**src/rtl/mem_port_arbiter_pkg.sv**
```systemverilog
// mem_arb_pkg: state encoding, requester IDs and alignment helpers shared by
// the memory port arbiter and its grant picker.
package mem_arb_pkg;

    typedef enum logic [1:0] {
        IDLE  = 2'd0,
        ISSUE = 2'd1,
        RESP  = 2'd2
    } arb_state_t;

    localparam logic REQ_IF = 1'b0;
    localparam logic REQ_D  = 1'b1;

    localparam logic [1:0] ALIGN_MASK = 2'b11;

    // A word access is legal only when the two byte-offset bits are clear.
    function automatic logic is_aligned(input logic [1:0] addr_lsbs);
        return (addr_lsbs & ALIGN_MASK) == 2'b00;
    endfunction

endpackage

```
**src/rtl/mem_port_arbiter_if.sv**
```systemverilog
// mem_port_arbiter_if: bundles the fetch port, the data port and the
// single memory port seen by the arbiter. The slave modport is the arbiter
// itself; the master modport is the requester/memory side.
interface mem_port_arbiter_if #(
    parameter int DATA_WIDTH = 32
) ();

    logic                  if_req_i;
    logic [DATA_WIDTH-1:0] if_addr_i;
    logic                  if_gnt_o;
    logic                  if_valid_o;
    logic [DATA_WIDTH-1:0] if_rdata_o;

    logic                  d_req_i;
    logic                  d_we_i;
    logic [DATA_WIDTH-1:0] d_addr_i;
    logic [DATA_WIDTH-1:0] d_wdata_i;
    logic                  d_gnt_o;
    logic                  d_valid_o;
    logic [DATA_WIDTH-1:0] d_rdata_o;

    logic                  err_o;

    logic [DATA_WIDTH-1:0] mem_addr_o;
    logic [DATA_WIDTH-1:0] mem_wdata_o;
    logic                  mem_we_o;
    logic [DATA_WIDTH-1:0] mem_rdata_i;

    logic                  busy_o;

    modport slave (
        input  if_req_i, if_addr_i,
        input  d_req_i, d_we_i, d_addr_i, d_wdata_i,
        input  mem_rdata_i,
        output if_gnt_o, if_valid_o, if_rdata_o,
        output d_gnt_o, d_valid_o, d_rdata_o,
        output err_o,
        output mem_addr_o, mem_wdata_o, mem_we_o,
        output busy_o
    );

    modport master (
        output if_req_i, if_addr_i,
        output d_req_i, d_we_i, d_addr_i, d_wdata_i,
        output mem_rdata_i,
        input  if_gnt_o, if_valid_o, if_rdata_o,
        input  d_gnt_o, d_valid_o, d_rdata_o,
        input  err_o,
        input  mem_addr_o, mem_wdata_o, mem_we_o,
        input  busy_o
    );

endinterface

```
**src/rtl/mem_port_arbiter_pick.sv**
```systemverilog
// mem_arb_pick: combinational grant selection between the fetch and data
// requesters. Grants are only produced while the arbiter is idle, and never
// more than one at a time.
// Optional macro MEM_ARB_RR_EN: ties alternate using the last-winner input;
// without it, data always beats fetch.
module mem_arb_pick
    import mem_arb_pkg::*;
(
`ifdef MEM_ARB_RR_EN
    input  logic last_winner,
`endif
    input  logic idle,
    input  logic if_req,
    input  logic d_req,
    output logic if_gnt,
    output logic d_gnt
);

    // Pick at most one winner; a lone requester always wins.
    always_comb begin
        if_gnt = 1'b0;
        d_gnt  = 1'b0;
        if (idle) begin
`ifdef MEM_ARB_RR_EN
            if (if_req && d_req) begin
                if (last_winner == REQ_IF) begin
                    d_gnt = 1'b1;
                end else begin
                    if_gnt = 1'b1;
                end
            end else begin
                d_gnt  = d_req;
                if_gnt = if_req;
            end
`else
            d_gnt  = d_req;
            if_gnt = if_req & ~d_req;
`endif
        end
    end

endmodule

```
**src/rtl/mem_port_arbiter.sv**
```systemverilog
// mem_port_arbiter: serialises instruction fetches and data loads/stores onto
// a single RAM/ROM port, returns read data with a one-cycle valid strobe and
// rejects misaligned accesses with an error response that never touches
// memory.
// Optional macro MEM_ARB_RR_EN: round-robin tie breaking between fetch and
// data; default build uses fixed data-over-fetch priority.
module mem_port_arbiter
    import mem_arb_pkg::*;
#(
    parameter int DATA_WIDTH   = 32,
    parameter int READ_LATENCY = 1
) (
    input  logic              clk_i,
    input  logic              reset_i,
    mem_port_arbiter_if.slave bus
);

    localparam logic [1:0] LAST_CNT = 2'(READ_LATENCY);

    arb_state_t            state;
    logic                  lat_id;
    logic                  lat_we;
    logic [1:0]            cnt;

    logic [DATA_WIDTH-1:0] mem_addr_q;
    logic [DATA_WIDTH-1:0] mem_wdata_q;
    logic                  mem_we_q;
    logic [DATA_WIDTH-1:0] if_rdata_q;
    logic [DATA_WIDTH-1:0] d_rdata_q;
    logic                  if_valid_q;
    logic                  d_valid_q;
    logic                  err_q;
    logic                  busy_q;

    logic                  idle;
    logic                  if_gnt;
    logic                  d_gnt;
    logic                  any_gnt;
    logic                  gnt_id;
    logic                  gnt_we;
    logic [DATA_WIDTH-1:0] gnt_addr;
    logic [DATA_WIDTH-1:0] gnt_wdata;

    // Grants are held off while reset is asserted so every output reads 0.
    assign idle    = (state == IDLE) && reset_i;
    assign any_gnt = if_gnt | d_gnt;

`ifdef MEM_ARB_RR_EN
    logic last_winner;

    // Remember who won the most recent contested grant; uncontested grants
    // leave it alone so the next tie goes to the other requester.
    always_ff @(posedge clk_i or negedge reset_i) begin
        if (!reset_i) begin
            last_winner <= REQ_IF;
        end else if (idle && bus.if_req_i && bus.d_req_i) begin
            last_winner <= d_gnt ? REQ_D : REQ_IF;
        end
    end

    mem_arb_pick u_pick (
        .last_winner (last_winner),
        .idle        (idle),
        .if_req      (bus.if_req_i),
        .d_req       (bus.d_req_i),
        .if_gnt      (if_gnt),
        .d_gnt       (d_gnt)
    );
`else
    mem_arb_pick u_pick (
        .idle   (idle),
        .if_req (bus.if_req_i),
        .d_req  (bus.d_req_i),
        .if_gnt (if_gnt),
        .d_gnt  (d_gnt)
    );
`endif

    // Select the fields of whichever requester is being granted this cycle.
    always_comb begin
        gnt_id    = REQ_IF;
        gnt_we    = 1'b0;
        gnt_addr  = bus.if_addr_i;
        gnt_wdata = '0;
        if (d_gnt) begin
            gnt_id    = REQ_D;
            gnt_we    = bus.d_we_i;
            gnt_addr  = bus.d_addr_i;
            gnt_wdata = bus.d_wdata_i;
        end
    end

    // Main sequencer: latch on grant, drive the memory port during ISSUE,
    // capture read data on the last ISSUE edge and strobe the response.
    always_ff @(posedge clk_i or negedge reset_i) begin
        if (!reset_i) begin
            state       <= IDLE;
            lat_id      <= REQ_IF;
            lat_we      <= 1'b0;
            cnt         <= 2'd0;
            mem_addr_q  <= '0;
            mem_wdata_q <= '0;
            mem_we_q    <= 1'b0;
            if_rdata_q  <= '0;
            d_rdata_q   <= '0;
            if_valid_q  <= 1'b0;
            d_valid_q   <= 1'b0;
            err_q       <= 1'b0;
            busy_q      <= 1'b0;
        end else begin
            if_valid_q <= 1'b0;
            d_valid_q  <= 1'b0;
            err_q      <= 1'b0;
            mem_we_q   <= 1'b0;
            case (state)
                IDLE: begin
                    if (any_gnt) begin
                        lat_id <= gnt_id;
                        lat_we <= gnt_we;
                        cnt    <= 2'd0;
                        busy_q <= 1'b1;
                        if (is_aligned(gnt_addr[1:0])) begin
                            state       <= ISSUE;
                            mem_addr_q  <= gnt_addr;
                            mem_wdata_q <= gnt_wdata;
                            mem_we_q    <= gnt_we;
                        end else begin
                            state      <= RESP;
                            err_q      <= 1'b1;
                            if_valid_q <= (gnt_id == REQ_IF);
                            d_valid_q  <= (gnt_id == REQ_D);
                        end
                    end
                end
                ISSUE: begin
                    if (lat_we) begin
                        state      <= RESP;
                        if_valid_q <= (lat_id == REQ_IF);
                        d_valid_q  <= (lat_id == REQ_D);
                    end else if (cnt == LAST_CNT) begin
                        state <= RESP;
                        if (lat_id == REQ_D) begin
                            d_rdata_q <= bus.mem_rdata_i;
                            d_valid_q <= 1'b1;
                        end else begin
                            if_rdata_q <= bus.mem_rdata_i;
                            if_valid_q <= 1'b1;
                        end
                    end else begin
                        cnt <= cnt + 2'd1;
                    end
                end
                RESP: begin
                    state  <= IDLE;
                    busy_q <= 1'b0;
                end
                default: begin
                    state  <= IDLE;
                    busy_q <= 1'b0;
                end
            endcase
        end
    end

    assign bus.if_gnt_o    = if_gnt;
    assign bus.d_gnt_o     = d_gnt;
    assign bus.if_valid_o  = if_valid_q;
    assign bus.d_valid_o   = d_valid_q;
    assign bus.if_rdata_o  = if_rdata_q;
    assign bus.d_rdata_o   = d_rdata_q;
    assign bus.err_o       = err_q;
    assign bus.mem_addr_o  = mem_addr_q;
    assign bus.mem_wdata_o = mem_wdata_q;
    assign bus.mem_we_o    = mem_we_q;
    assign bus.busy_o      = busy_q;

endmodule

```
**src/flat_wrapper.sv**
```systemverilog
// flat-port wrapper written by rule: the top's interface ports become plain ports
module mem_port_arbiter_flat import mem_arb_pkg::*;
#(
    parameter int DATA_WIDTH   = 32,
    parameter int READ_LATENCY = 1
)
  (clk_i, reset_i, bus_if_req_i, bus_if_addr_i, bus_d_req_i, bus_d_we_i, bus_d_addr_i, bus_d_wdata_i, bus_mem_rdata_i, bus_if_gnt_o, bus_if_valid_o, bus_if_rdata_o, bus_d_gnt_o, bus_d_valid_o, bus_d_rdata_o, bus_err_o, bus_mem_addr_o, bus_mem_wdata_o, bus_mem_we_o, bus_busy_o);
  mem_port_arbiter_if #(.DATA_WIDTH(DATA_WIDTH)) bus_i ();
  input  logic clk_i;
  input  logic reset_i;
  input wire logic [$bits(bus_i.if_req_i)-1:0] bus_if_req_i;
  input wire logic [$bits(bus_i.if_addr_i)-1:0] bus_if_addr_i;
  input wire logic [$bits(bus_i.d_req_i)-1:0] bus_d_req_i;
  input wire logic [$bits(bus_i.d_we_i)-1:0] bus_d_we_i;
  input wire logic [$bits(bus_i.d_addr_i)-1:0] bus_d_addr_i;
  input wire logic [$bits(bus_i.d_wdata_i)-1:0] bus_d_wdata_i;
  input wire logic [$bits(bus_i.mem_rdata_i)-1:0] bus_mem_rdata_i;
  output wire logic [$bits(bus_i.if_gnt_o)-1:0] bus_if_gnt_o;
  output wire logic [$bits(bus_i.if_valid_o)-1:0] bus_if_valid_o;
  output wire logic [$bits(bus_i.if_rdata_o)-1:0] bus_if_rdata_o;
  output wire logic [$bits(bus_i.d_gnt_o)-1:0] bus_d_gnt_o;
  output wire logic [$bits(bus_i.d_valid_o)-1:0] bus_d_valid_o;
  output wire logic [$bits(bus_i.d_rdata_o)-1:0] bus_d_rdata_o;
  output wire logic [$bits(bus_i.err_o)-1:0] bus_err_o;
  output wire logic [$bits(bus_i.mem_addr_o)-1:0] bus_mem_addr_o;
  output wire logic [$bits(bus_i.mem_wdata_o)-1:0] bus_mem_wdata_o;
  output wire logic [$bits(bus_i.mem_we_o)-1:0] bus_mem_we_o;
  output wire logic [$bits(bus_i.busy_o)-1:0] bus_busy_o;
  assign bus_i.if_req_i = bus_if_req_i;
  assign bus_i.if_addr_i = bus_if_addr_i;
  assign bus_i.d_req_i = bus_d_req_i;
  assign bus_i.d_we_i = bus_d_we_i;
  assign bus_i.d_addr_i = bus_d_addr_i;
  assign bus_i.d_wdata_i = bus_d_wdata_i;
  assign bus_i.mem_rdata_i = bus_mem_rdata_i;
  assign bus_if_gnt_o = bus_i.if_gnt_o;
  assign bus_if_valid_o = bus_i.if_valid_o;
  assign bus_if_rdata_o = bus_i.if_rdata_o;
  assign bus_d_gnt_o = bus_i.d_gnt_o;
  assign bus_d_valid_o = bus_i.d_valid_o;
  assign bus_d_rdata_o = bus_i.d_rdata_o;
  assign bus_err_o = bus_i.err_o;
  assign bus_mem_addr_o = bus_i.mem_addr_o;
  assign bus_mem_wdata_o = bus_i.mem_wdata_o;
  assign bus_mem_we_o = bus_i.mem_we_o;
  assign bus_busy_o = bus_i.busy_o;
  mem_port_arbiter #(.DATA_WIDTH(DATA_WIDTH), .READ_LATENCY(READ_LATENCY)) u_core (.clk_i(clk_i), .reset_i(reset_i), .bus(bus_i));
endmodule
```
**config.mk**
```make
export PLATFORM = ihp-sg13g2
export DESIGN_NAME = mem_port_arbiter_flat
export DESIGN_NICKNAME = d
export VERILOG_FILES = /design/src/rtl/mem_port_arbiter_pkg.sv /design/src/rtl/mem_port_arbiter_if.sv /design/src/rtl/mem_port_arbiter_pick.sv /design/src/rtl/mem_port_arbiter.sv /design/src/flat_wrapper.sv
export SDC_FILE = /design/constraint.sdc
export NUM_CORES = 1
export LEC_CHECK = 0
export ABC_AREA = 1
export BUFFER_PORTS_ARGS = -buffer_cell sg13g2_buf_4
export CELL_PAD_IN_SITES_DETAIL_PLACEMENT = 1
export CELL_PAD_IN_SITES_GLOBAL_PLACEMENT = 1
export CORE_UTILIZATION = 40
export DETAILED_ROUTE_END_ITERATION = 12
export GPL_TIMING_DRIVEN = 0
export MAX_ROUTING_LAYER = Metal4
export PLACE_DENSITY_LB_ADDON = 0.12
export SKIP_CTS_REPAIR_TIMING = 1
export SYNTH_ARGS = -nofsm -noshare
export SYNTH_HDL_FRONTEND = slang
export SYNTH_SLANG_ARGS = --single-unit
```
**constraint.sdc**
```tcl
create_clock -name clk_i -period 2.2 [get_ports clk_i]
set_input_delay 0.11 -clock clk_i [delete_from_list [all_inputs] [get_ports clk_i]]
set_output_delay 0.11 -clock clk_i [all_outputs]
set_load 0.02 [all_outputs]
```
**ihp-sg13g2_excerpts/config.mk**
```make
# Excerpt of ihp-sg13g2/config.mk
# A value set with ?= is a default, which the design's own settings replace.
export DONT_USE_CELLS += \
sg13g2_lgcp_1 \
sg13g2_sighold \
sg13g2_slgcp_1 \
sg13g2_dfrbp_2
export CORE_MARGIN ?= 17.5
export PLACE_DENSITY ?= 0.65
export MIN_ROUTING_LAYER    ?= Metal2
export MAX_ROUTING_LAYER    ?= Metal5
```
**ihp-sg13g2_excerpts/tech.lef**
```lef
# Excerpt of ihp-sg13g2/lef/sg13g2_tech.lef
LAYER Metal1
  TYPE ROUTING ;
  DIRECTION HORIZONTAL ;
  PITCH 0.42 ;
  WIDTH 0.16 ;
END Metal1
LAYER Metal2
  TYPE ROUTING ;
  DIRECTION VERTICAL ;
  PITCH 0.48 ;
  WIDTH 0.20 ;
END Metal2
LAYER Metal3
  TYPE ROUTING ;
  DIRECTION HORIZONTAL ;
  PITCH 0.42 ;
  WIDTH 0.20 ;
END Metal3
LAYER Metal4
  TYPE ROUTING ;
  DIRECTION VERTICAL ;
  PITCH 0.48 ;
  WIDTH 0.20 ;
END Metal4
LAYER Metal5
  TYPE ROUTING ;
  DIRECTION HORIZONTAL ;
  PITCH 0.42 ;
  WIDTH 0.20 ;
END Metal5
# Excerpt of ihp-sg13g2/lef/sg13g2_stdcell.lef
SITE CoreSite
  CLASS CORE ;
  SIZE 0.48 BY 3.78 ;
END CoreSite
```
**ihp-sg13g2_excerpts/setRC.tcl**
```tcl
# Excerpt of ihp-sg13g2/setRC.tcl
# kohm/um and pF/um, for estimates until the routed wires are extracted.
set_layer_rc -layer Metal2 -resistance 2.53519E-03 -capacitance 1.69121E-04
set_layer_rc -layer Metal3 -resistance 1.54329E-03 -capacitance 1.82832E-04
set_layer_rc -layer Metal4 -resistance 6.31424E-04 -capacitance 1.66454E-04
set_layer_rc -layer Metal5 -resistance 6.84051E-04 -capacitance 8.57431E-05
set_wire_rc -signal -resistance 2.07259E-03 -capacitance 1.73072E-04
set_wire_rc -clock -resistance 2.48603E-03 -capacitance 1.44812E-04
```
**ihp-sg13g2_excerpts/cells.lib**
```liberty
/* An excerpt, not the whole library; the values are those that the flow read. It holds, for a
   selection of cell families, the type with the most total area after synthesis of the first run.
   Some cells of the worst setup path after layout of the first run are included. Delay tables are
   given for some arcs of that path, cut to the rows and columns near its slews and loads. Other
   cells, attributes and tables are omitted. */
/* ihp-sg13g2/lib/sg13g2_stdcell_typ_1p20V_25C.lib */
library (sg13g2_stdcell_typ_1p20V_25C) {
  delay_model : table_lookup;
  capacitive_load_unit (1,pf);
  leakage_power_unit : "1pW";
  time_unit : "1ns";
  voltage_unit : "1V";
  nom_temperature : 25;
  nom_voltage : 1.2;
  operating_conditions (sg13g2_stdcell_typ_1p20V_25C) {
    process : 1;
    temperature : 25;
    voltage : 1.2;
  }
  lu_table_template (TIMING_DELAY_7x7ds1) {
    variable_1 : input_net_transition;
    variable_2 : total_output_net_capacitance;
  }
  cell (sg13g2_buf_1) {
    area : 7.2576;
    pin (X) {
      direction : "output";
      function : "A";
      timing () {
        related_pin : "A";
        timing_sense : positive_unate;
        timing_type : combinational;
        cell_rise (TIMING_DELAY_7x7ds1) {
          index_1 ("0.0186, 0.0966, 0.174");
          index_2 ("0.001, 0.0234, 0.039, 0.0648, 0.108, 0.18");
          values ( \
            "0.0497009, 0.115315, 0.158891, 0.230819, 0.350969, 0.551218", \
            "0.0829743, 0.149228, 0.192875, 0.26469, 0.385024, 0.585176", \
            "0.103788, 0.170779, 0.214343, 0.286279, 0.406452, 0.606907" \
          );
        }
      }
    }
    pin (A) {
      direction : "input";
      capacitance : 0.00226339;
    }
  }
  cell (sg13g2_buf_16) {
    area : 45.36;
    cell_leakage_power : 1385.39;
    pin (X) {
      direction : "output";
      function : "A";
    }
    pin (A) {
      direction : "input";
      capacitance : 0.0170499;
    }
  }
  cell (sg13g2_buf_2) {
    area : 9.072;
    pin (X) {
      direction : "output";
      function : "A";
      timing () {
        related_pin : "A";
        timing_sense : positive_unate;
        timing_type : combinational;
        cell_rise (TIMING_DELAY_7x7ds1) {
          index_1 ("0.0186, 0.0966, 0.174");
          index_2 ("0.0468, 0.078, 0.1296");
          values ( \
            "0.126202, 0.169967, 0.241918", \
            "0.164723, 0.20844, 0.280341", \
            "0.190429, 0.234213, 0.306203" \
          );
        }
      }
    }
    pin (A) {
      direction : "input";
      capacitance : 0.00261926;
    }
  }
  cell (sg13g2_buf_8) {
    area : 23.5872;
    pin (X) {
      direction : "output";
      function : "A";
      timing () {
        related_pin : "A";
        timing_sense : positive_unate;
        timing_type : combinational;
        cell_rise (TIMING_DELAY_7x7ds1) {
          index_1 ("0.0186, 0.0966");
          index_2 ("0.001, 0.1872, 0.312");
          values ( \
            "0.0558704, 0.128711, 0.172578", \
            "0.0936785, 0.167695, 0.211413" \
          );
        }
      }
    }
    pin (A) {
      direction : "input";
      capacitance : 0.00856578;
    }
  }
  cell (sg13g2_dfrbpq_1) {
    area : 48.9888;
    cell_leakage_power : 510.516;
    pin (Q) {
      direction : "output";
      function : "IQ";
    }
    pin (CLK) {
      direction : "input";
      capacitance : 0.00276968;
    }
    pin (D) {
      direction : "input";
      capacitance : 0.00141962;
    }
    pin (RESET_B) {
      direction : "input";
      capacitance : 0.00508666;
    }
    ff (IQ,IQN) {
      clear : "RESET_B'";
      clocked_on : "CLK";
      next_state : "D";
    }
  }
  cell (sg13g2_inv_1) {
    area : 5.4432;
    pin (Y) {
      direction : "output";
      function : "!(A)";
      timing () {
        related_pin : "A";
        timing_sense : negative_unate;
        timing_type : combinational;
        cell_fall (TIMING_DELAY_7x7ds1) {
          index_1 ("0.0966, 0.174");
          index_2 ("0.001, 0.0234");
          values ( \
            "0.0396842, 0.11785", \
            "0.0504068, 0.151895" \
          );
        }
      }
    }
    pin (A) {
      direction : "input";
      capacitance : 0.00286745;
    }
  }
  cell (sg13g2_nand2_2) {
    area : 10.8864;
    cell_leakage_power : 160.595;
    pin (Y) {
      direction : "output";
      function : "!(A*B)";
      timing () {
        related_pin : "B";
        timing_sense : negative_unate;
        timing_type : combinational;
        cell_rise (TIMING_DELAY_7x7ds1) {
          index_1 ("0.0186, 0.0966, 0.174");
          index_2 ("0.001, 0.0468");
          values ( \
            "0.0246127, 0.0903247", \
            "0.0487727, 0.133504", \
            "0.0611994, 0.168046" \
          );
        }
      }
    }
    pin (A) {
      direction : "input";
      capacitance : 0.00559162;
    }
    pin (B) {
      direction : "input";
      capacitance : 0.00571313;
    }
  }
  cell (sg13g2_nor3_1) {
    area : 9.072;
    pin (Y) {
      direction : "output";
      function : "!(A+B+C)";
      timing () {
        related_pin : "C";
        timing_sense : negative_unate;
        timing_type : combinational;
        cell_rise (TIMING_DELAY_7x7ds1) {
          index_1 ("0.0186, 0.0966");
          index_2 ("0.001, 0.0234, 0.039");
          values ( \
            "0.05497, 0.255903, 0.392517", \
            "0.079928, 0.28532, 0.42247" \
          );
        }
      }
    }
    pin (A) {
      direction : "input";
      capacitance : 0.00301098;
    }
    pin (B) {
      direction : "input";
      capacitance : 0.00302226;
    }
    pin (C) {
      direction : "input";
      capacitance : 0.00289876;
    }
  }
  cell (sg13g2_o21ai_1) {
    area : 9.072;
    cell_leakage_power : 126.64;
    pin (Y) {
      direction : "output";
      function : "!((A1+A2)*B1)";
    }
    pin (A1) {
      direction : "input";
      capacitance : 0.00337155;
    }
    pin (A2) {
      direction : "input";
      capacitance : 0.0033406;
    }
    pin (B1) {
      direction : "input";
      capacitance : 0.00320963;
    }
  }
}
```
* Use of the excerpt's cells after synthesis of the first run
** Instances and area
- dfrbpq_1 :: number 139, total area 6809.4 µm²
- nand2_2 :: number 179, total area 1948.7 µm²
- o21ai_1 :: number 98, total area 889.1 µm²
- buf_16 :: number 12, total area 544.3 µm²
- inv_1 :: number 72, total area 391.9 µm²
- buf_2 :: number 15, total area 136.1 µm²
- buf_1 :: number 8, total area 58.1 µm²
- buf_8 :: number 2, total area 47.2 µm²
- nor3_1 :: number 4, total area 36.3 µm²
- types not in the excerpt (12) :: number 167, total area 1340.8 µm²
- all cells :: number 696, total area 12201.8 µm²

* Worst setup path after layout of the first run, arc by arc
Extracted parasitics: loads include the wires, and delays are computed at the effective capacitance, not at the whole load.
** Start of the path
- Path type :: in2reg
- Input arrival :: 0.1100 ns
** Arcs
- buf_4 :: timing arc A to X, edges rise to rise, wire delay to the input 0.0000 ns, slew at the input 0.0001 ns, output load 0.0216 pF, cell delay 0.0775 ns
- buf_1 :: timing arc A to X, edges rise to rise, wire delay to the input 0.0006 ns, slew at the input 0.0367 ns, output load 0.0239 pF, cell delay 0.1245 ns
- buf_1 :: timing arc A to X, edges rise to rise, wire delay to the input 0.0005 ns, slew at the input 0.1037 ns, output load 0.0270 pF, cell delay 0.1611 ns
- buf_1 :: timing arc A to X, edges rise to rise, wire delay to the input 0.0002 ns, slew at the input 0.1165 ns, output load 0.0413 pF, cell delay 0.2043 ns
- buf_2 :: timing arc A to X, edges rise to rise, wire delay to the input 0.0004 ns, slew at the input 0.1734 ns, output load 0.0512 pF, cell delay 0.1960 ns
- inv_1 :: timing arc A to Y, edges rise to fall, wire delay to the input 0.0003 ns, slew at the input 0.1119 ns, output load 0.0034 pF, cell delay 0.0506 ns
- nor3_1 :: timing arc C to Y, edges fall to rise, wire delay to the input 0.0000 ns, slew at the input 0.0334 ns, output load 0.0048 pF, cell delay 0.0936 ns
- nand3_1 :: timing arc A to Y, edges rise to fall, wire delay to the input 0.0000 ns, slew at the input 0.0988 ns, output load 0.0239 pF, cell delay 0.2212 ns
- nand3_1 :: timing arc A to Y, edges fall to rise, wire delay to the input 0.0002 ns, slew at the input 0.2150 ns, output load 0.0115 pF, cell delay 0.1192 ns
- buf_8 :: timing arc A to X, edges rise to rise, wire delay to the input 0.0001 ns, slew at the input 0.0940 ns, output load 0.0330 pF, cell delay 0.1048 ns
- buf_2 :: timing arc A to X, edges rise to rise, wire delay to the input 0.0001 ns, slew at the input 0.0322 ns, output load 0.1156 pF, cell delay 0.2281 ns
- buf_16 :: timing arc A to X, edges rise to rise, wire delay to the input 0.0016 ns, slew at the input 0.2401 ns, output load 0.0247 pF, cell delay 0.1381 ns
- buf_1 :: timing arc A to X, edges rise to rise, wire delay to the input 0.0002 ns, slew at the input 0.0308 ns, output load 0.0678 pF, cell delay 0.2439 ns
- nand2_2 :: timing arc A to Y, edges rise to fall, wire delay to the input 0.0010 ns, slew at the input 0.2796 ns, output load 0.0077 pF, cell delay 0.0966 ns
- nand2_2 :: timing arc B to Y, edges fall to rise, wire delay to the input 0.0001 ns, slew at the input 0.0729 ns, output load 0.0036 pF, cell delay 0.0460 ns
** End of the path
- Data arrival time :: 2.2208 ns
- Required time :: 2.4502 ns
- Path slack :: 0.2294 ns

==> run summary, run 1 <==
Status -> finished with violations
Failing checks -> negative hold slack, max-fanout violations
Placed Area -> 16500 sq um
Grt total ovfl -> 0
Clk pwr share -> 26.1%
Worst Path Arrival -> 2.22 ns
CTS Buffer Depth -> 3
# DRC -> 0
Mapped Cells -> 696
Via-per-instance ratio -> 5.31
GRT Resource Usage Total -> 14.1%
Logic pwr share -> 29.7%
P per Cell Area -> 617 nW/um^2
Flop pwr share -> 44.2%
Switching share of power -> 26.8%
Well tap count -> 0
Via Count -> 6182
Final setup viols -> 0
Post-layout min period -> 1.97 ns
Worst Max-Slew Pin Slew -> 0.280 ns
Top cell by count, worst path -> buf_1
R2R depth -> 11
Fin. max-slew vios -> 0
Post-Syn Nets -> 829
Final Wtd Congestion -> 0.733
Syn. warnings -> 1
Synthesized area -> 12200 sq um
Hold Crit Depth -> 5
Row cnt -> 45
Wl on Metal2 -> 20300 microns
Hold WS -> -0.00127 ns
Fmax -> 0.507 GHz
Die Ht -> 210 microns
Setup TNS -> 0 ns
Nets -> 1289
Later-pin clock latency in the skew report -> 0.37 ns
Final WS setup -> 0.229 ns
Post-Route WL -> 36200 microns
Die width -> 210 microns
Filler Cells Inserted -> 1792
H-tree depth -> 5
DR WL Metal3 -> 15500 microns
I/O Buffers -> 267
I/O Pins -> 268
Fin crit share -> 89.6%
Internal Power -> 8760 uW
Final total power -> 12000 uW
Die area -> 44000 sq um
Pins over their fanout limit -> 1
Worst Hold Class -> in -> reg
Share of cells above drive strength 1 -> 45.8%
Delay of the slowest critical-path stage -> 0.24 ns
Leakage power -> 0.736 uW
CTS buffer count -> 49
Initial antenna violation count -> 0
Vias in the first global route -> 6525
Design area -> 19400 sq um
N_diodes -> 0
Post-synth cell types -> 21
WP depth -> 15
First-pass GRT wire length -> 50100 microns
Final hold violation count -> 2
Skew final -> 0.00918 ns
Root buf cell -> buf_8
Sw power -> 3200 uW
Layout area overhead -> 58.9%
Crit path max-delay cell type -> buf_1
Crit path kind -> in -> reg
Critical Path End Type -> register
DP HPWL -> 26700 microns
DR WL Metal4 -> 381 microns
CTS tree -> done
Antenna viol nets, final -> 0
Sequential area share after synthesis -> 55.8%
Worst path cell trace -> buf_4, buf_1, buf_1, buf_1, buf_2, inv_1, nor3_1, nand3_1, nand3_1, buf_8, buf_2, buf_16, buf_1, nand2_2, nand2_2
Max_slew headroom -> 88.8%
Family with the most delay on the worst path -> buffers and inverters
Critical path startpoint category -> primary input
Max FO, Critical Path -> 8
Clock Sink Count -> 139
Worst slack at placement -> -0.454 ns
Buf/Inv on CP -> 10
Largest net degree at the start of global routing -> 17
Initial DRC count -> 260
Average size of a mapped cell -> 17.5 sq um
Pre-antenna DRT Iters -> 4
Clock-pin slew on the worst setup and hold paths -> 0.03 ns
Peak supply drop -> 6.87 mV
Routed wire per std cell -> 31.1 microns
Crit path required time -> 2.45 ns
Initial core utilization -> 41.2%
Max cap viols -> 0
Core area -> 29600 sq um
Unrepaired setup endpoints after global routing -> no
#FFs+latches synth -> 139
-- registers in the layout, indices dropped and copies added, names as in the netlist, 2 cells and up --
signal	cells
u_core.bus.d_rdata_o	32
u_core.bus.if_rdata_o	32
u_core.bus.mem_addr_o	32
u_core.bus.mem_wdata_o	32
u_core.cnt	2
u_core.state	2
-- power by group through the flow --
stage               logic [uW]  registers, uW  clock network [uW]
global route              3810           5350                3270
CTS                       3460           5280                3120
finish                    3550           5290                3120
detailed placement        3430           5280                   0
global placement          3310           5260                   0
floorplan                 1060           5760                   0
-- through the flow --
| step | util, % | std cells |
|---|---|---|
| 3_3_place_gp | 54.2 | 963 |
| 3_5_place_dp | 55.8 | 1027 |
| 5_1_grt | 65.4 | 1165 |
| 4_1_cts | 61.1 | 1087 |
| 2_1_floorplan | - | 696 |
| 6_report | 65.4 | 1165 |
-- final cells by class --
class | count | area (sq um) | share of cell area, %
buffer | 39 | 815 | 4.20
sequential | 139 | 6810 | 35.1
timing repair buffer | 409 | 5620 | 29.0
clock buffer | 49 | 1500 | 7.76
inverter | 72 | 392 | 2.02
multi-input combinational | 446 | 4190 | 21.6
clock inverter | 11 | 59.9 | 0.309
-- Yosys cell counts (all sizes together) --
cell	instances	area, sq um
nand2	286	2730
dfrbpq	139	6810
o21ai	98	889
inv	72	392
buf	39	815
nor2b	37	339
nand3	6	54.4
nor2	6	47.2
a21oi	4	41.7
nor3	4	36.3
nand2b	2	18.1
or2	2	21.8
a21o	1	12.7
-- cell usage in the layout (no fill, tap or decap) --
cell and instances:
buf_4 269, nand2_2 179, dfrbpq_1 139, nand2_1 107, o21ai_1 98, inv_1 83, dlygate4sd3_1 78, buf_1 69
nor2b_1 36, buf_8 35, buf_16 28, buf_2 18, nand3_1 6, nor2_1 5, nor3_1 4, a21oi_1 3
or2_2 2, nand2b_1 2, nor2_2 1, a21oi_2 1, nor2b_2 1, a21o_1 1
-- logic make-up after synthesis --
logic type | count (synthesis) | share of synthesized area [%]
buf+inv | 111 | 9.89
simple gates | 343 | 26.6
flops | 139 | 55.8
compound gates | 103 | 7.73
-- layer usage --
layer	track usage, %	part of all wire [%]
Metal4	0.0600	1.1
Metal3	16.1	43
Metal5	-	0
Metal2	25.4	56
-- worst min-delay path: stages --
cell     delay [ns]
buf_4          0.06
inv_1          0.03
o21ai_1        0.06
nand2_1        0.04
nand2_1        0.04
-- path summary, 6_finish.rpt --
kind	from	end	slack, ns
min	bus_d_addr_i[18]	u_core.bus.mem_addr_o[18]	-0.001
min reg2reg	u_core.bus.mem_addr_o[1]	u_core.bus.mem_addr_o[1]	0.28
max	reset_i	u_core.bus.mem_addr_o[13]	0.23
min in group asynchronous	reset_i	u_core.bus.mem_wdata_o[30]	0.13
max reg2reg	u_core.state[0]	u_core.bus.mem_addr_o[16]	0.44
max in group asynchronous	reset_i	u_core.bus.d_rdata_o[9]	1.40
Note: power is estimated with default switching activity, not from simulation.
==> run 2, diff against run 1 <==
--- a/config.mk
+++ b/config.mk
@@ -6,11 +6,11 @@
 export NUM_CORES = 1
 export LEC_CHECK = 0
 export ABC_AREA = 1
-export BUFFER_PORTS_ARGS = -buffer_cell sg13g2_buf_4
 export CELL_PAD_IN_SITES_DETAIL_PLACEMENT = 1
 export CELL_PAD_IN_SITES_GLOBAL_PLACEMENT = 1
 export CORE_UTILIZATION = 40
 export DETAILED_ROUTE_END_ITERATION = 12
+export DONT_BUFFER_PORTS = 1
 export GPL_TIMING_DRIVEN = 0
 export MAX_ROUTING_LAYER = Metal4
 export PLACE_DENSITY_LB_ADDON = 0.12
==> constraint.sdc (replaced) <==
create_clock -name clk_i -period 1.8 [get_ports clk_i]
set_input_delay 0.09 -clock clk_i [delete_from_list [all_inputs] [get_ports clk_i]]
set_output_delay 0.09 -clock clk_i [all_outputs]
set_load 0.02 [all_outputs]
==> run 2 against run 1 <==
Compared with the run above:
- the run still ends with negative hold slack, max-fanout violations unresolved
- non-clock buffer count down 237
- worst setup slack worse by 0.10 ns
- critical path depth fell by 4
- combinational power down 44%
- first-iteration DRC count is 4.6% higher
- die area stayed put
- sequential share of layout area grew 6.6 points
- utilization down 10 points
- critical path type is now reg -> reg
==> run summary, run 2 (synthesis results as in run 1) <==
Filler Cells Inserted -> 1829
Share of cells above drive strength 1 -> 29.6%
Most common cell after layout, fill and taps aside -> nand2_2
Commonest non-fill, non-tap cells in the layout -> 179 x nand2_2, 139 x dfrbpq_1, 130 x dlygate4sd3_1, 107 x nand2_1, 98 x o21ai_1
Die Ht -> 210 microns
Skew final -> 0.00861 ns
Peak supply drop -> 6.57 mV
Area of the multi-input gates -> 4190 sq um
Largest net degree at the start of global routing -> 143
Max_slew headroom -> 82.9%
Hold WS -> -0.0465 ns
Failing checks -> negative hold slack, max-fanout violations
Post-layout min period -> 1.67 ns
Flop-to-flop setup slack -> 0.13 ns
Leakage power -> 0.907 uW
Pre-antenna DRT Iters -> 4
DP HPWL -> 23100 microns
Row cnt -> 45
Start point of the critical path -> u_core.state[0]
Worst slack at placement -> -0.184 ns
Critical R2R Launch -> u_core.state[0]
R2r endpoint -> u_core.bus.mem_addr_o[22]
CTS tree -> done
Critical Path End Type -> register
Layout area overhead -> 33.8%
Final WS setup -> 0.127 ns
Final setup viols -> 0
Antenna viol nets, final -> 0
Clock-pin slew on the worst setup and hold paths -> 0.03 ns
Max cap viols -> 0
I/O Buffers -> 0
Grt total ovfl -> 0
Initial core utilization -> 41.2%
Final total power -> 13200 uW
Via Count -> 5590
FF+latch area -> 6810 sq um
Die width -> 210 microns
R2R depth -> 11
Final core occ -> 55.1%
Fmax -> 0.598 GHz
Later-pin clock latency in the skew report -> 0.37 ns
Max FO, Critical Path -> 8
Status -> finished with violations
Initial DRC count -> 272
Worst Path Arrival -> 1.92 ns
Clock Sink Count -> 139
I/O Pins -> 268
First-pass GRT wire length -> 43100 microns
Final Wtd Congestion -> 0.764
Fin crit share -> 93.0%
Core area -> 29600 sq um
Routed wire per std cell -> 37.3 microns
Well tap count -> 0
Die area -> 44000 sq um
N_diodes -> 0
# DRC -> 0
Post-Route WL -> 34600 microns
Pins over their fanout limit -> 4
Root buf cell -> buf_8
H-tree depth -> 5
Critical path startpoint category -> register
CTS Buffer Depth -> 3
Vias in the first global route -> 5289
Crit path to -> u_core.bus.mem_addr_o[22]
GRT Resource Usage Total -> 12.2%
CTS buffer count -> 49
P per Cell Area -> 808 nW/um^2
Worst Max-Slew Pin Slew -> 0.430 ns
Fin. max-slew vios -> 0
Initial antenna violation count -> 0
Non-Filler Instances -> 928
Crit path kind -> reg -> reg
Crit path required time -> 2.05 ns
Worst Hold Class -> in -> async
Nets -> 1052
Via-per-instance ratio -> 6.02
Cell total after placement -> 733
Final hold violation count -> 34
==> run 2: final cells by class <==
cell class	count	share of cell area [%]
Timing Repair Buffer	172	15.7
Sequential cell	139	41.7
Multi-Input combinational cell	446	25.6
Buffer	39	4.99
Inverter	72	2.40
Clock buffer	49	9.21
Clock inverter	11	0.367
==> run 2: stage by stage <==
step                      cell area [sq um]  setup TNS (ns)
after CTS                             14000           -6.79
after global placement                12200               0
after detailed placement              12500           -7.02
final                                 16300               0
after global routing                  16300        -0.00855
after floorplan                       12200               0
==> run 2: routing by layer <==
metal / wire length [microns] / track usage, % / up-vias / part of all wire [%]
Metal2: 18600 / 22.1 / 2767 / 54
Metal1: - / - / 2719 / -
Metal4: 1030 / 0 / 0 / 3.0
Metal5: 0 / - / - / 0
Metal3: 14900 / 14.0 / 104 / 43
==> run 2: where the power goes <==
part	switching [uW]	total, uW	internal [uW]
Clock	1150	3800	2650
Combinational	1010	2000	984
Sequential	1470	7400	5930
==> run 2: critical path: stages (launching register included) <==
cell	delay, ns
dfrbpq_1	0.21
nor2_2	0.10
nand2_2	0.07
a21oi_2	0.08
buf_1	0.18
nor2b_2	0.17
buf_8	0.10
buf_2	0.22
buf_16	0.13
buf_2	0.15
nand2_2	0.09
nand2_2	0.04
==> run 2: worst min-delay path by stage <==
| stage | end | slack, ns | cells past startpoint |
|---|---|---|---|
| 2_1_floorplan | u_core.bus.busy_o | 0.19 | 0 |
| 3_3_place_gp | u_core.bus.if_rdata_o[25] | 0.22 | 2 |
| 3_5_place_dp | u_core.bus.if_rdata_o[5] | 0.23 | 2 |
| 4_1_cts | u_core.bus.if_rdata_o[30] | -0.18 | 2 |
| 5_1_grt | u_core.cnt[1] | 0.006 | 1 |
| 6_report | u_core.cnt[1] | -0.05 | 1 |
==> run 3, diff against run 2 <==
--- a/config.mk
+++ b/config.mk
@@ -8,7 +8,7 @@
 export ABC_AREA = 1
 export CELL_PAD_IN_SITES_DETAIL_PLACEMENT = 1
 export CELL_PAD_IN_SITES_GLOBAL_PLACEMENT = 1
-export CORE_UTILIZATION = 40
+export CORE_UTILIZATION = 43
 export DETAILED_ROUTE_END_ITERATION = 12
 export DONT_BUFFER_PORTS = 1
 export GPL_TIMING_DRIVEN = 0
==> run 3 against run 2 <==
Compared with the run above:
- the run still ends with negative hold slack, max-fanout violations unresolved
- maximum frequency fell by 0.17%
- design area fell by 0.38%
- routed wire length fell by 3.9%
- sequential share of layout area rose by 0.16 points
- worst hold slack got worse by 0.087 ns
- worst setup slack got worse by 0.0028 ns
- largest power group unchanged
- critical endpoint is now u_core.bus.mem_addr_o[26]
==> run summary, run 3 (synthesis results as in run 1) <==
Status -> finished with violations
Failing checks -> negative hold slack, max-fanout violations
Die area -> 41400 sq um
Crit path max-delay cell type -> buf_2
I/O Pins -> 268
CTS buffer count -> 49
DP HPWL -> 22400 microns
Clock-pin slew on the worst setup and hold paths -> 0.03 ns
Final core occ -> 58.2%
Final Wtd Congestion -> 0.734
Max_slew headroom -> 72.3%
Post-Route WL -> 33200 microns
Via-per-instance ratio -> 5.96
Cell total after placement -> 734
Design area -> 16300 sq um
Grt total ovfl -> 0
N_diodes -> 0
# DRC -> 0
Leakage power -> 0.801 uW
Peak supply drop -> 8.38 mV
Initial antenna violation count -> 0
Well tap count -> 0
Die width -> 203 microns
Most common cell after layout, fill and taps aside -> nand2_2
CTS Buffer Depth -> 3
Final hold violation count -> 67
Placed Area -> 12500 sq um
Largest net degree at the start of global routing -> 143
Crit path kind -> reg -> reg
Family with the most delay on the worst path -> buffers and inverters
Skew final -> 0.0104 ns
Fin crit share -> 93.1%
Worst path cell trace -> nor2_2, nand2_2, a21oi_2, buf_1, nor2b_2, buf_8, buf_2, buf_16, buf_2, nand2_2, nand2_2
Non-Filler Instances -> 928
Share of cells above drive strength 1 -> 29.2%
Layout area overhead -> 33.3%
Worst Hold Class -> in -> async
Max FO, Critical Path -> 8
Later-pin clock latency in the skew report -> 0.37 ns
I/O Buffers -> 0
Hold WS -> -0.134 ns
Initial core utilization -> 43.7%
Buf/Inv on CP -> 5
Top cell by count, worst path -> nand2_2
Vias in the first global route -> 5324
P per Cell Area -> 807 nW/um^2
Pins over their fanout limit -> 3
Commonest non-fill, non-tap cells in the layout -> 179 x nand2_2, 139 x dfrbpq_1, 132 x dlygate4sd3_1, 107 x nand2_1, 98 x o21ai_1
Crit path required time -> 2.05 ns
Fmax -> 0.597 GHz
Fin. max-slew vios -> 0
Core area -> 27900 sq um
Root buf cell -> buf_8
First-pass GRT wire length -> 42300 microns
Antenna viol nets, final -> 0
H-tree depth -> 5
Post-layout min period -> 1.68 ns
Row cnt -> 44
Critical path startpoint category -> register
Pre-antenna DRT Iters -> 4
Via Count -> 5530
Initial DRC count -> 279
Worst slack at placement -> -0.144 ns
Final WS setup -> 0.124 ns
Nets -> 1052
Worst Path Arrival -> 1.92 ns
Delay of the slowest critical-path stage -> 0.22 ns
Worst Max-Slew Pin Slew -> 0.695 ns
Routed wire per std cell -> 35.8 microns
Final setup viols -> 0
Die Ht -> 203 microns
GRT Resource Usage Total -> 12.7%
Clock Sink Count -> 139
Critical Path End Type -> register
Final total power -> 13100 uW
Max cap viols -> 0
CTS tree -> done
Unrepaired setup endpoints after global routing -> no
==> run 3: cell types whose count changed in the layout (fill, tap and decap cells not counted) <==
cell / delta
buf_16: -2
buf_2: -2
dlygate4sd3_1: +2
buf_1: +2
==> run 3: metrics by stage <==
stage	hold slack (ns)	TNS (ns)
final	-0.134	0
after CTS	-0.170	-5.05
after global routing	0.000685	0
after detailed placement	0.226	-5.39
after floorplan	0.187	0
after global placement	0.221	0
==> run 3: area by class of cell <==
type / instances / area [sq um]
repair buffers: 172 / 2500
inverters: 72 / 392
clock inverters: 11 / 59.9
flip-flops and latches: 139 / 6810
multi-input cells: 446 / 4190
plain buffers: 39 / 815
clock buffers: 49 / 1500
fillers: 1718 / 11700
==> run 3: worst reg2reg max path, delay by kind of cell, from the launching register on <==
| family | cells | stage delay [ns] |
|---|---|---|
| AOI/OAI and AO/OA | 1 | 0.09 |
| buffers and inverters | 5 | 0.79 |
| and+or+nand+nor | 5 | 0.47 |
| DFF | 1 | 0.21 |
==> run 3: path summary, 6_finish.rpt <==
check	slack, ns	start	endpoint	depth (start not counted)
worst max-delay path	0.12	u_core.state[0]	u_core.bus.mem_addr_o[26]	11
worst min-delay path	-0.13	reset_i	u_core.state[0]	0
worst max register to register	0.12	u_core.state[0]	u_core.bus.mem_addr_o[26]	11
worst min register to register	0.29	u_core.cnt[1]	u_core.cnt[1]	1
max in group asynchronous	0.78	reset_i	u_core.bus.mem_addr_o[19]	2
min in group clk_i	-0.01	reset_i	u_core.lat_id	3
==> run 3: routing by layer <==
layer   wire length [microns]  up-vias  part of all wire (%)  GRT usage (%)
Metal3                  14300       98                    43           14.7
Metal1                      -     2725                     -              -
Metal4                    748        0                   2.3              0
Metal2                  18200     2707                    55           22.8
Metal5                      0        -                     0              -
==> run 3: power breakdown <==
part	internal (uW)	switching, uW
logic	976	972
clock network	2650	1150
registers	5930	1460
